===== config.mk =====
export PLATFORM = asap7
export DESIGN_NAME = linebuf_scanout
export DESIGN_NICKNAME = d
export VERILOG_FILES = /design/src/rtl/linebuf_scanout.sv
export SDC_FILE = /design/constraint.sdc
export NUM_CORES = 1
export LEC_CHECK = 0
export ABC_AREA = 0
export BUFFER_PORTS_ARGS = -buffer_cell BUFx4_ASAP7_75t_R
export CAP_MARGIN = 0
export CORE_UTILIZATION = 53
export CORNER = TC
export CTS_CLUSTER_DIAMETER = 25
export DETAILED_ROUTE_END_ITERATION = 8
export PLACE_DENSITY_LB_ADDON = 0.08
export RECOVER_POWER = 25
export SLEW_MARGIN = 0
export SYNTH_ARGS = -nofsm -noshare
export SYNTH_HDL_FRONTEND = slang
export SYNTH_SLANG_ARGS = --single-unit

===== constraint.sdc =====
# times in ps, capacitances in fF
create_clock -name clk -period 300 [get_ports clk]
set_clock_uncertainty 15 [all_clocks]
set_input_delay 45 -clock clk [delete_from_list [all_inputs] [get_ports clk]]
set_output_delay 45 -clock clk [all_outputs]
set_load 5 [all_outputs]

===== src/rtl/linebuf_scanout.sv =====
// Line-buffer scan-out: reads one ping-pong half in pixel order, clears each entry
// behind the read, and substitutes border colour where the line is masked or disabled.
module linebuf_scanout #(
    parameter int LINE_WIDTH = 256,
    parameter int IDX_W      = 8
) (
    input  logic             clk,
    input  logic             reset_n,
    input  logic             pix_en,
    input  logic             line_start,
    input  logic             buf_sel,
    input  logic             display_en,
    input  logic             blank_left8,
    input  logic [3:0]       border_color,
    output logic [IDX_W:0]   rd_addr,
    input  logic [4:0]       rd_data,
    output logic [IDX_W:0]   clr_addr,
    output logic             clr_en,
    output logic [4:0]       pix_color,
    output logic             pix_valid,
    output logic             line_done,
    output logic             active
);

    typedef enum logic {IDLE, SCAN} state_t;

    localparam logic [IDX_W-1:0] LAST_IDX = IDX_W'(LINE_WIDTH - 1);

    state_t           state;
    logic [IDX_W-1:0] index;
    logic [IDX_W-1:0] next_index;
    logic             sel, den, b8;
    logic             show_pix;

    assign next_index = index + IDX_W'(1);
    assign show_pix   = den && !(b8 && (index < IDX_W'(8)));

    always_ff @(posedge clk or negedge reset_n) begin
        if (!reset_n) begin
            state     <= IDLE;
            index     <= '0;
            sel       <= 1'b0;
            den       <= 1'b0;
            b8        <= 1'b0;
            rd_addr   <= '0;
            clr_addr  <= '0;
            clr_en    <= 1'b0;
            pix_color <= '0;
            pix_valid <= 1'b0;
            line_done <= 1'b0;
            active    <= 1'b0;
        end else begin
            clr_en    <= 1'b0;
            line_done <= 1'b0;
            // line_start outranks pix_en in both states; a restart drops the old line silently
            if (line_start) begin
                state   <= SCAN;
                index   <= '0;
                rd_addr <= {buf_sel, {IDX_W{1'b0}}};
                sel     <= buf_sel;
                den     <= display_en;
                b8      <= blank_left8;
                active  <= 1'b1;
            end else if (pix_en) begin
                if (state == SCAN) begin
                    if (show_pix) begin
                        pix_color <= rd_data;
                        pix_valid <= 1'b1;
                    end else begin
                        pix_color <= {1'b1, border_color};
                        pix_valid <= 1'b0;
                    end
                    // clear even on border pixels so the half is clean for the renderer
                    clr_en   <= 1'b1;
                    clr_addr <= {sel, index};
                    if (index == LAST_IDX) begin
                        state     <= IDLE;
                        line_done <= 1'b1;
                        active    <= 1'b0;
                    end else begin
                        index   <= next_index;
                        rd_addr <= {sel, next_index};
                    end
                end else begin
                    pix_color <= {1'b1, border_color};
                    pix_valid <= 1'b0;
                end
            end
        end
    end

endmodule


==> results of run 1 <==
how the worst min path moves through the flow:
stage / start / end / slack, ps / depth (start not counted)
floorplan: reset_n / active / 9 / 0
global placement: pix_color[1] / pix_color[1] / 42 / 1
detailed placement: pix_color[0] / pix_color[0] / 42 / 1
CTS: display_en / den / 1 / 2
global route: line_start / rd_addr[7] / 0.6 / 2
finish: line_start / rd_addr[7] / 5 / 2
metal layers:
metal	wire length, µm	GRT usage	share of wire	vias up
M7	0	0	0	-
M6	0	0	0	0
M5	24	0.0369	0.054	0
M4	43	0.0322	0.097	39
M3	246	0.183	0.56	117
M2	128	0.146	0.29	853
M1	-	-	-	615
cell type report:
class	instances	area (µm²)
tap	46	1.34
sequential	31	11.8
clock buffer	8	0.977
fill	209	9.56
inverter	38	1.71
timing repair buffer	50	4.90
tie	31	1.36
multi-input combinational	79	8.31
flip-flops by register name, summed over array words and instances, names as in the netlist:
signal,cells
b8,1
clr_addr,9
sel,1
state,1
pix_valid,1
den,1
line_done,1
pix_color,5
clr_en,1
active,1
rd_addr,9
stage by stage:
stage	worst slack [ps]	utilization
after floorplan	42.7	-
after global placement	44.7	0.729
after detailed placement	36.9	0.729
after CTS	33.3	0.757
after global routing	26.6	0.760
final	32.5	0.760
power by group through the flow:
stage / combinational, mW / sequential, mW / clock (mW)
floorplan: 0.0543 / 0.116 / 0
global placement: 0.0829 / 0.117 / 0
detailed placement: 0.0837 / 0.117 / 0
CTS: 0.0845 / 0.114 / 0.101
global route: 0.0878 / 0.115 / 0.105
finish: 0.0843 / 0.114 / 0.101
synthesized netlist by cell type (all sizes together), types with 4 or more instances:
cell and number:
AOI22 4, INV 38, OA21 17, OR3 5
DFFASRHQN 31, BUF 4, NAND2 16, NOR2 9
AND2 4, AO21 4
logic make-up (layout without fill, tap and decap cells):
kind of cell / after synthesis / after routing / synth area share
AO/OA/AOI/OAI: 34 / 34 / 0.178
XOR/XNOR: 1 / 1 / 0.00787
other: 1 / 31 / 0.00197
buffers and inverters: 42 / 96 / 0.0951
flip-flops: 31 / 31 / 0.529
AND/OR/NAND/NOR: 44 / 44 / 0.188
cell usage in the layout (no fill, tap or decap), types with 3 or more instances in the layout:
master and n:
AND2x2_ASAP7_75t_R 3, AO21x1_ASAP7_75t_R 4, AOI22x1_ASAP7_75t_R 4, BUFx10_ASAP7_75t_R 3
BUFx2_ASAP7_75t_R 10, BUFx3_ASAP7_75t_R 4, BUFx4_ASAP7_75t_R 41, DFFASRHQNx1_ASAP7_75t_R 31
INVx1_ASAP7_75t_R 35, INVx2_ASAP7_75t_R 3, NAND2x1_ASAP7_75t_R 16, NOR2x1_ASAP7_75t_R 8
OA21x2_ASAP7_75t_R 17, OR3x1_ASAP7_75t_R 5, TIEHIx1_ASAP7_75t_R 31
repair_timing:
item | CTS | global route
hold buffers | 2 | 2
setup endpoints to repair | 0 | 0
hold endpoints to repair | 32 | 3
setup buffers | 0 | 0
critical path, delay by kind of cell (launching register included):
kind            cells  cell delay [ps]
flops               1               80
simple gates        3              124
compound gates      1               32
==> summary.log, run 1 <==
INFO  outcome        status=complete, no violations
INFO  logic_synthesis seq_area_frac_synth=0.529
INFO  setup_path     critPathKind=reg2reg
INFO  logic_synthesis synth_top_cells_by_area=DFFASRHQNx1_ASAP7_75t_R, OA21x2_ASAP7_75t_R, INVx1_ASAP7_75t_R
INFO  setup_path     crit_path_max_fanout=5
INFO  logic_synthesis synth-async-reset-ratio=1.00
INFO  clocking       max-clock-path-buffers=2
INFO  power_and_ir_drop net_sw_frac=0.323
INFO  layout         instances_no_fill=283
INFO  global_routing first_pass_grt_wire_length=704µm
INFO  job            drv.max_cap_violation_count=0
INFO  power_and_ir_drop power_frac_seq=0.382
INFO  setup_path     r2r_slack=32ps
INFO  logic_synthesis yosys.area.top_type_share=0.529
INFO  drt            viasPerCell=5.74
INFO  power_and_ir_drop power=299µW
INFO  drt            violation_count_after_the_first_detailed_routing_iteration=50
INFO  place          dp.final_hpwl=334µm
INFO  sta            timing_worst_slew_pin_value=141ps
INFO  power_and_ir_drop power_switching=96.5µW
INFO  sta            final_setup_violation_count=0
INFO  clocking       htreeDepth=2
INFO  clocking       cts_resized=0
INFO  power_and_ir_drop static-leakage-power=22.8nW
INFO  setup_path     r2r-start=rd_addr[3]
INFO  setup_path     worst-endpoint-required=318ps
INFO  drt            routed-via-count=1624
INFO  drt            avgRoutedWirePerCell=1.56µm
INFO  sta            rsz_0062_raised_after_global_routing=false
INFO  layout         layout_cell_share_with_drive_strength_beyond_1=0.397
INFO  setup_path     slowest_stage=DFFASRHQNx1_ASAP7_75t_R
INFO  global_routing total_grt_overflow=0
INFO  logic_synthesis yosysWarningCount=1
INFO  global_routing grt_pass1_vias=1581
INFO  die            core_area=39.9µm²
INFO  setup_path     critPathCaptureType=flop
INFO  die            die_area=71.8µm²
INFO  die            i_o_pins=43
INFO  place          postPlaceCellArea=29.1µm²
INFO  drt            remaining_drc_errors=0
INFO  power_and_ir_drop powerDensity=9860mW/mm²
INFO  clocking       insertion_delay=51ps
INFO  logic_synthesis ys.flop_type=DFFASRHQNx1_ASAP7_75t_R
INFO  die            die_span_in_x=8.47µm
INFO  logic_synthesis post_synth_num_cell_types=30
INFO  setup_path     worstSetupEndpoint=rd_addr[7]
INFO  sta            final_hold_viol_count=0
INFO  power_and_ir_drop share_clk_of_total_power=0.337
INFO  global_routing gr_util_all_layers=0.0815
INFO  layout         num-nets-final=252
INFO  sta            timing.final.max_slew_violations=0
INFO  clocking       cts_tree=built
INFO  logic_synthesis synth_largest_area_cell=DFFASRHQNx1_ASAP7_75t_R
INFO  logic_synthesis synth.cell_area=22.2µm²
INFO  setup_path     worstPathCellList=OR4x1 -> OR5x2 -> OA21x2 -> NOR2x2
INFO  sta            post-route-period-util=0.892
INFO  power_and_ir_drop vdd.ir_drop.worst=3.95mV
INFO  power_and_ir_drop power.internal=203µW
INFO  drt            drtPass1Iterations=3
INFO  sta            slew_headroom=0.559
INFO  setup_path     crit_path_max_cell_delay=80ps
INFO  die            placement_rows=23
INFO  place          placedCellCount=271
INFO  power_and_ir_drop part_of_the_power_in_combinational_logic=0.282
INFO  clocking       path_clk_slew=29ps
INFO  layout         area.growth.synth_to_final=36.5%
INFO  drt            route.final.wire_length=442µm
INFO  layout         insertedDiodeCount=0
INFO  clocking       clock-root-buffer=BUFx2_ASAP7_75t_R
INFO  layout         final_cell_area=30.3µm²
INFO  logic_synthesis instance_count_of_the_mapped_netlist=153
INFO  die            starting_density_of_the_core=0.557
INFO  setup_path     r2r.worst_path.cells=4
INFO  logic_synthesis syn-mean-instance-area=0.145µm²
INFO  setup_path     critical_path.startpoint=rd_addr[3]
INFO  setup_path     start_kind=flop
INFO  die            die_height=8.47µm
INFO  place          gpl.final_weighted_congestion=0.526
INFO  drt            post_route_ant_nets=0
INFO  sta            achievable-frequency=3740MHz
INFO  global_routing grt_start_max_net_pins=32
INFO  sta            holdWs=5.08ps
INFO  worst_hold_path worst_hold_path_type=in2reg
INFO  place          place.port_buffers=42
INFO  logic_synthesis synth_seq_cells=31
INFO  clocking       cts_buffers=5
INFO  sta            timing.final.crit_period=268ps
INFO  clocking       clkSinkCount=31
INFO  setup_path     r2r_end=rd_addr[7]
INFO  sta            final_layout_setup_total_negative_slack=0ps
INFO  setup_path     data_arrival_time_of_the_critical_path=286ps
(Power assumes the default switching activity.)
==> inputs of run 2 (changes only) <==
- CORE_UTILIZATION: 53 -> 35
==> run 2 against run 1 <==
Effect of this change: count of clock-buffer cells in the layout fell by 1; sequential power barely moved; highest routed layer unchanged; sequential share of layout area fell by 0.24 points; final area rose by 0.62%; first-iteration DRC count fell by 36%; critical path depth did not move; critical endpoint unchanged; global-route usage fell by 2.5 points; utilization fell by 27 points.
==> summary.log, run 2 (synthesized netlist as in run 1, its figures left out) <==
INFO  outcome        status=complete, no violations
INFO  power_and_ir_drop vdd.ir_drop.worst=1.52mV [-61%]
INFO  setup_path     r2r.worst_path.cells=4 [unchanged]
INFO  sta            final_layout_setup_total_negative_slack=0ps [unchanged]
INFO  drt            routed-via-count=1590 [-2.1%]
INFO  job            drv.max_cap_violation_count=0 [unchanged]
INFO  clocking       clkSinkCount=31 [unchanged]
INFO  sta            timing.final.max_slew_violations=0 [unchanged]
INFO  setup_path     r2r-start=rd_addr[3]
INFO  drt            drtPass1Iterations=2 [-1]
INFO  sta            timing.final.crit_period=266ps [-1.70 ps]
INFO  layout         mostFrequentLayoutCells=BUFx4_ASAP7_75t_R, INVx1_ASAP7_75t_R, DFFASRHQNx1_ASAP7_75t_R, TIEHIx1_ASAP7_75t_R, OA21x2_ASAP7_75t_R
INFO  setup_path     critPathKind=reg2reg
INFO  clocking       clock-root-buffer=BUFx2_ASAP7_75t_R
INFO  clocking       insertion_delay=50ps [about the same]
INFO  setup_path     crit_path_max_fanout=5 [unchanged]
INFO  place          dp.final_hpwl=336µm [+0.51%]
INFO  clocking       cts_buffers=5 [unchanged]
INFO  power_and_ir_drop static-leakage-power=22.7nW [-0.43%]
INFO  layout         final_cell_area=30.5µm² [+0.62%]
INFO  die            die_span_in_x=9.97µm [+18%]
INFO  clocking       path_clk_slew=30ps [about the same]
INFO  clocking       cts_tree=built
INFO  setup_path     critPathCaptureType=flop
INFO  die            starting_density_of_the_core=0.357 [-0.199]
INFO  setup_path     critical_path.startpoint=rd_addr[3]
INFO  global_routing first_pass_grt_wire_length=703µm [-0.14%]
INFO  layout         largest_registers=clr_addr (9), rd_addr (9), pix_color (5)
INFO  drt            remaining_drc_errors=0 [unchanged]
INFO  global_routing grt_pass1_vias=1522 [-3.7%]
INFO  clocking       cts_resized=0 [unchanged]
INFO  layout         num-nets-final=252 [unchanged]
INFO  layout         area.growth.synth_to_final=37.4%
INFO  worst_hold_path worst_hold_path_type=in2reg
INFO  drt            post_route_ant_nets=0 [unchanged]
INFO  layout         layout_cell_share_with_drive_strength_beyond_1=0.394 [-0.00256]
INFO  sta            final_hold_viol_count=0 [unchanged]
INFO  place          placedCellCount=284 [+4.8%]
INFO  die            placement_rows=29 [+26%]
INFO  sta            setup_ws=34.2ps [+1.70 ps]
INFO  drt            violation_count_after_the_first_detailed_routing_iteration=32 [-36%]
INFO  die            i_o_pins=43 [unchanged]
INFO  setup_path     start_kind=flop
INFO  clocking       htreeDepth=2 [unchanged]
INFO  sta            final_setup_violation_count=0 [unchanged]
INFO  die            die_height=9.97µm [+18%]
INFO  drt            avgRoutedWirePerCell=1.50µm [-4.0%]
INFO  setup_path     r2r_slack=34ps [+2 ps]
INFO  setup_path     worst-endpoint-required=318ps [about the same]
INFO  sta            achievable-frequency=3760MHz [+0.64%]
INFO  die            core_area=62.2µm² [+56%]
INFO  die            die_area=99.3µm² [+38%]
INFO  place          postPlaceCellArea=29.6µm² [+1.7%]
INFO  global_routing total_grt_overflow=0 [unchanged]
INFO  setup_path     r2r_end=rd_addr[7]
INFO  global_routing grt_start_max_net_pins=32 [unchanged]
INFO  power_and_ir_drop powerDensity=9170mW/mm² [-7.0%]
INFO  setup_path     data_arrival_time_of_the_critical_path=284ps [-2 ps]
INFO  sta            post-route-period-util=0.886 [-0.00568]
INFO  sta            rsz_0062_raised_after_global_routing=false
INFO  drt            viasPerCell=5.41 [-5.8%]
INFO  sta            slew_headroom=0.574 [+0.0151]
INFO  layout         most_common_cell_after_layout_fill_and_taps_aside=BUFx4_ASAP7_75t_R
INFO  setup_path     worstSetupEndpoint=rd_addr[7]
INFO  place          place.port_buffers=42 [unchanged]
INFO  clocking       max-clock-path-buffers=2 [unchanged]
INFO  sta            timing_worst_slew_pin_value=136ps [-4.84 ps]
INFO  place          placement.setup.worst_slack=40.0ps [+3.18 ps]
INFO  place          gpl.final_weighted_congestion=0.506 [-3.8%]
INFO  worst_hold_path hold-path-cell-count=2 [unchanged]
INFO  layout         instances_no_fill=294 [+3.9%]
INFO  layout         insertedDiodeCount=0 [unchanged]
INFO  power_and_ir_drop power=280µW [-6.4%]
INFO  global_routing gr_util_all_layers=0.0563 [-0.0253]
INFO  drt            route.final.wire_length=441µm [-0.23%]
==> run 2: timing repair <==
item,CTS,global route
hold buffers,2,1
setup buffers,0,0
hold endpoints to repair,32,1
==> run 2: critical path, cell delays in order (launching register included) <==
cell and delay (ps):
DFFASRHQNx1_ASAP7_75t_R 79, OR4x1_ASAP7_75t_R 51, OR5x2_ASAP7_75t_R 62, OA21x2_ASAP7_75t_R 32, NOR2x2_ASAP7_75t_R 9
==> run 2: area by class of cell <==
class                           count  area, µm²
Clock buffer                        7      0.744
Tap cell                           58       1.69
Timing Repair Buffer               50       4.97
Fill cell                         347       31.6
Multi-Input combinational cell     79       8.31
Sequential cell                    31       11.8
Inverter                           38       1.71
Tie cell                           31       1.36
==> run 2: power breakdown <==
group	switching [mW]	total (mW)	internal [mW]
combinational	0.0472	0.0843	0.0371
clock	0.0398	0.0818	0.0420
sequential	0.00674	0.114	0.107
==> run 2: worst min-delay path by stage <==
stage,startpoint,endpoint
after global placement,pix_color[1],pix_color[1]
after CTS,display_en,den
after floorplan,reset_n,active
final,line_start,rd_addr[7]
after detailed placement,pix_color[2],pix_color[2]
after global routing,line_start,rd_addr[7]
==> run 2: metal layers <==
layer / routed length, µm / track usage / up-vias
M4: 33 / 0.0267 / 29
M1: - / - / 613
M3: 212 / 0.106 / 67
M7: 0 / 0 / -
M5: 25 / 0.0261 / 0
M6: 0 / 0 / 0
M2: 171 / 0.118 / 881
==> run 2: metrics by stage <==
step / hold slack [ps] / util
final: 5.47 / 0.491
after detailed placement: 42.3 / 0.476
after global routing: 2.16 / 0.491
after CTS: 1.98 / 0.491
after global placement: 41.7 / 0.476
after floorplan: 8.84 / -
==> inputs of run 3 (changes only) <==
- CTS_BUF_LIST: default -> BUFx2_ASAP7_75t_R BUFx4_ASAP7_75t_R BUFx8_ASAP7_75t_R
==> run 3 against run 2 <==
Effect of this change: via count increased by 0.25%; register-to-register slack barely moved; first-iteration DRC count decreased by 9.4%; combinational power hardly changed; global-route usage unchanged; utilization is 0.23 points lower; die area unchanged; setup slack is essentially flat; sequential cell count unchanged; highest routed layer unchanged.
==> summary.log, run 3 (synthesized netlist as in run 1, its figures left out) <==
INFO  clocking       clkSinkCount=31 [unchanged]
INFO  clocking       htreeDepth=2 [unchanged]
INFO  sta            final_setup_violation_count=0 [unchanged]
INFO  setup_path     worstPathCellList=OR4x1 -> OR5x2 -> OA21x2 -> NOR2x2
INFO  setup_path     r2r.worst_path.cells=4 [unchanged]
INFO  setup_path     critPathKind=reg2reg
INFO  outcome        status=complete, no violations
INFO  power_and_ir_drop power_switching=93.6µW [-0.17%]
INFO  power_and_ir_drop share_clk_of_total_power=0.257 [-0.035]
INFO  setup_path     start_kind=flop
INFO  drt            routed-via-count=1594 [+0.25%]
INFO  sta            final_hold_viol_count=0 [unchanged]
INFO  clocking       post_cts.repair.setup_buffers=0 [unchanged]
INFO  die            core_area=62.2µm² [unchanged]
INFO  sta            slew_headroom=0.574 [about the same]
INFO  setup_path     r2r_slack=34ps [about the same]
INFO  die            die_span_in_x=9.97µm [unchanged]
INFO  die            placement_rows=29 [unchanged]
INFO  setup_path     r2r_end=rd_addr[7]
INFO  setup_path     data_arrival_time_of_the_critical_path=284ps [about the same]
INFO  drt            m3_wirelength=212µm [unchanged]
INFO  setup_path     path_buf_inv=0 [unchanged]
INFO  clocking       cts_tree=built
INFO  place          placement.setup.worst_slack=40.0ps [unchanged]
INFO  sta            final_layout_setup_total_negative_slack=0ps [unchanged]
INFO  layout         layout_cell_share_with_drive_strength_beyond_1=0.394 [unchanged]
INFO  drt            avgRoutedWirePerCell=1.50µm [unchanged]
INFO  setup_path     worstSetupEndpoint=rd_addr[7]
INFO  layout         largest_registers=clr_addr (9), rd_addr (9), pix_color (5)
INFO  global_routing total_grt_overflow=0 [unchanged]
INFO  layout         most_common_cell_after_layout_fill_and_taps_aside=BUFx4_ASAP7_75t_R
INFO  power_and_ir_drop powerDensity=8780mW/mm² [-4.3%]
INFO  layout         insertedDiodeCount=0 [unchanged]
INFO  layout         fillers=347 [unchanged]
INFO  sta            timing.final.crit_period=266ps [+0.00910 ps]
INFO  layout         num-nets-final=252 [unchanged]
INFO  clocking       path_clk_slew=30ps [about the same]
INFO  layout         area.growth.synth_to_final=36.7%
INFO  die            starting_density_of_the_core=0.357 [unchanged]
INFO  power_and_ir_drop net_sw_frac=0.351 [+0.0159]
INFO  setup_path     critPathCaptureType=flop
INFO  setup_path     path_delay_family=simple AND/OR/NAND/NOR gates
INFO  drt            drtPass1Iterations=2 [unchanged]
INFO  job            drv.max_cap_violation_count=0 [unchanged]
INFO  drt            remaining_drc_errors=0 [unchanged]
INFO  power_and_ir_drop static-leakage-power=22.5nW [-1.1%]
INFO  drt            route.final.wire_length=441µm [unchanged]
INFO  setup_path     crit_path_max_fanout=5 [unchanged]
INFO  clocking       max-clock-path-buffers=2 [unchanged]
INFO  drt            routed_m4_length=32µm [-3.0%]
INFO  place          dp.final_hpwl=336µm [unchanged]
INFO  place          gpl.final_weighted_congestion=0.506 [unchanged]
INFO  setup_path     critical_path.startpoint=rd_addr[3]
INFO  power_and_ir_drop power.internal=173µW [-7.0%]
INFO  setup_path     worst-endpoint-required=318ps [about the same]
INFO  sta            timing_worst_slew_pin_value=136ps [+0.0470 ps]
INFO  power_and_ir_drop part_of_the_power_in_combinational_logic=0.316 [+0.015]
INFO  die            die_height=9.97µm [unchanged]
INFO  global_routing gr_util_all_layers=0.0563 [unchanged]
INFO  die            i_o_pins=43 [unchanged]
INFO  sta            setup_ws=34.2ps [-0.00910 ps]
INFO  global_routing grt_start_max_net_pins=32 [unchanged]
INFO  drt            wl_m2=171µm [unchanged]
INFO  clocking       cts_buffers=5 [unchanged]
INFO  layout         mostFrequentLayoutCells=BUFx4_ASAP7_75t_R, INVx1_ASAP7_75t_R, DFFASRHQNx1_ASAP7_75t_R, TIEHIx1_ASAP7_75t_R, OA21x2_ASAP7_75t_R
INFO  sta            achievable-frequency=3760MHz [about the same]
INFO  clocking       insertion_delay=50ps [about the same]
INFO  power_and_ir_drop power_frac_seq=0.427 [+0.020]
INFO  clocking       clock-root-buffer=BUFx2_ASAP7_75t_R
INFO  sta            timing.final.max_slew_violations=0 [unchanged]
INFO  place          place.port_buffers=42 [unchanged]
INFO  drt            viasPerCell=5.42 [+0.25%]
INFO  power_and_ir_drop vdd.ir_drop.worst=1.51mV [-0.72%]
INFO  setup_path     crit_path_max_cell_delay=79ps [about the same]
INFO  drt            post_route_ant_nets=0 [unchanged]
INFO  setup_path     r2r-start=rd_addr[3]
INFO  sta            post-route-period-util=0.886 [about the same]
INFO  setup_path     slowest_stage=DFFASRHQNx1_ASAP7_75t_R
INFO  setup_path     worst-path-stages=4 [unchanged]
INFO  drt            violation_count_after_the_first_detailed_routing_iteration=29 [-9.4%]
INFO  sta            rsz_0062_raised_after_global_routing=false
INFO  sta            holdWs=5.53ps [+0.0627 ps]
INFO  power_and_ir_drop power=267µW [-4.7%]
INFO  worst_hold_path worst_hold_path_type=in2reg
INFO  global_routing first_pass_grt_wire_length=703µm [unchanged]
INFO  die            die_area=99.3µm² [unchanged]
INFO  global_routing grt_pass1_vias=1522 [unchanged]
==> run 3: what timing repair did <==
item / in CTS / in global routing
hold buffers: 2 / 1
resized for setup: 0 / 0
endpoints found under the hold margin: 32 / 1
endpoints found under the setup margin: 0 / 0
==> run 3: metrics by stage <==
stage | cells | util | instance area [µm²]
floorplan | 183 | - | 23.5
global placement | 284 | 0.476 | 29.6
detailed placement | 284 | 0.476 | 29.6
CTS | 293 | 0.488 | 30.3
global route | 294 | 0.489 | 30.4
finish | 294 | 0.489 | 30.4
==> run 3: power groups by stage <==
stage          clock network, mW  registers (mW)  logic [mW]
2_1_floorplan                  0           0.116      0.0543
3_3_place_gp                   0           0.117      0.0837
3_5_place_dp                   0           0.117      0.0843
4_1_cts                   0.0699           0.114      0.0850
5_1_grt                   0.0735           0.115      0.0882
6_report                  0.0686           0.114      0.0843
==> run 3: worst min path at each step <==
stage | cells after the start | slack (ps) | from | to
final | 2 | 6 | buf_sel | sel
after global routing | 2 | 2 | line_start | rd_addr[7]
after CTS | 2 | 2 | display_en | den
after detailed placement | 1 | 42 | pix_color[2] | pix_color[2]
after global placement | 1 | 42 | pix_color[1] | pix_color[1]
after floorplan | 0 | 9 | reset_n | active
==> run 3: final cells by class <==
type | instances | area (µm²) | area share
sequential | 31 | 11.8 | 0.387
multi-input combinational | 79 | 8.31 | 0.274
timing repair buffer | 50 | 4.97 | 0.164
inverter | 38 | 1.71 | 0.0561
tap | 58 | 1.69 | 0.0557
tie | 31 | 1.36 | 0.0446
clock buffer | 6 | 0.539 | 0.0178
clock inverter | 1 | 0.0583 | 0.00192
==> run 3: per-layer routing <==
metal / up-vias / track usage / part of all wire
M7: - / 0 / 0
M6: 0 / 0 / 0
M5: 0 / 0.0261 / 0.057
M4: 30 / 0.0267 / 0.073
M3: 63 / 0.106 / 0.48
M2: 888 / 0.118 / 0.39
M1: 613 / - / -
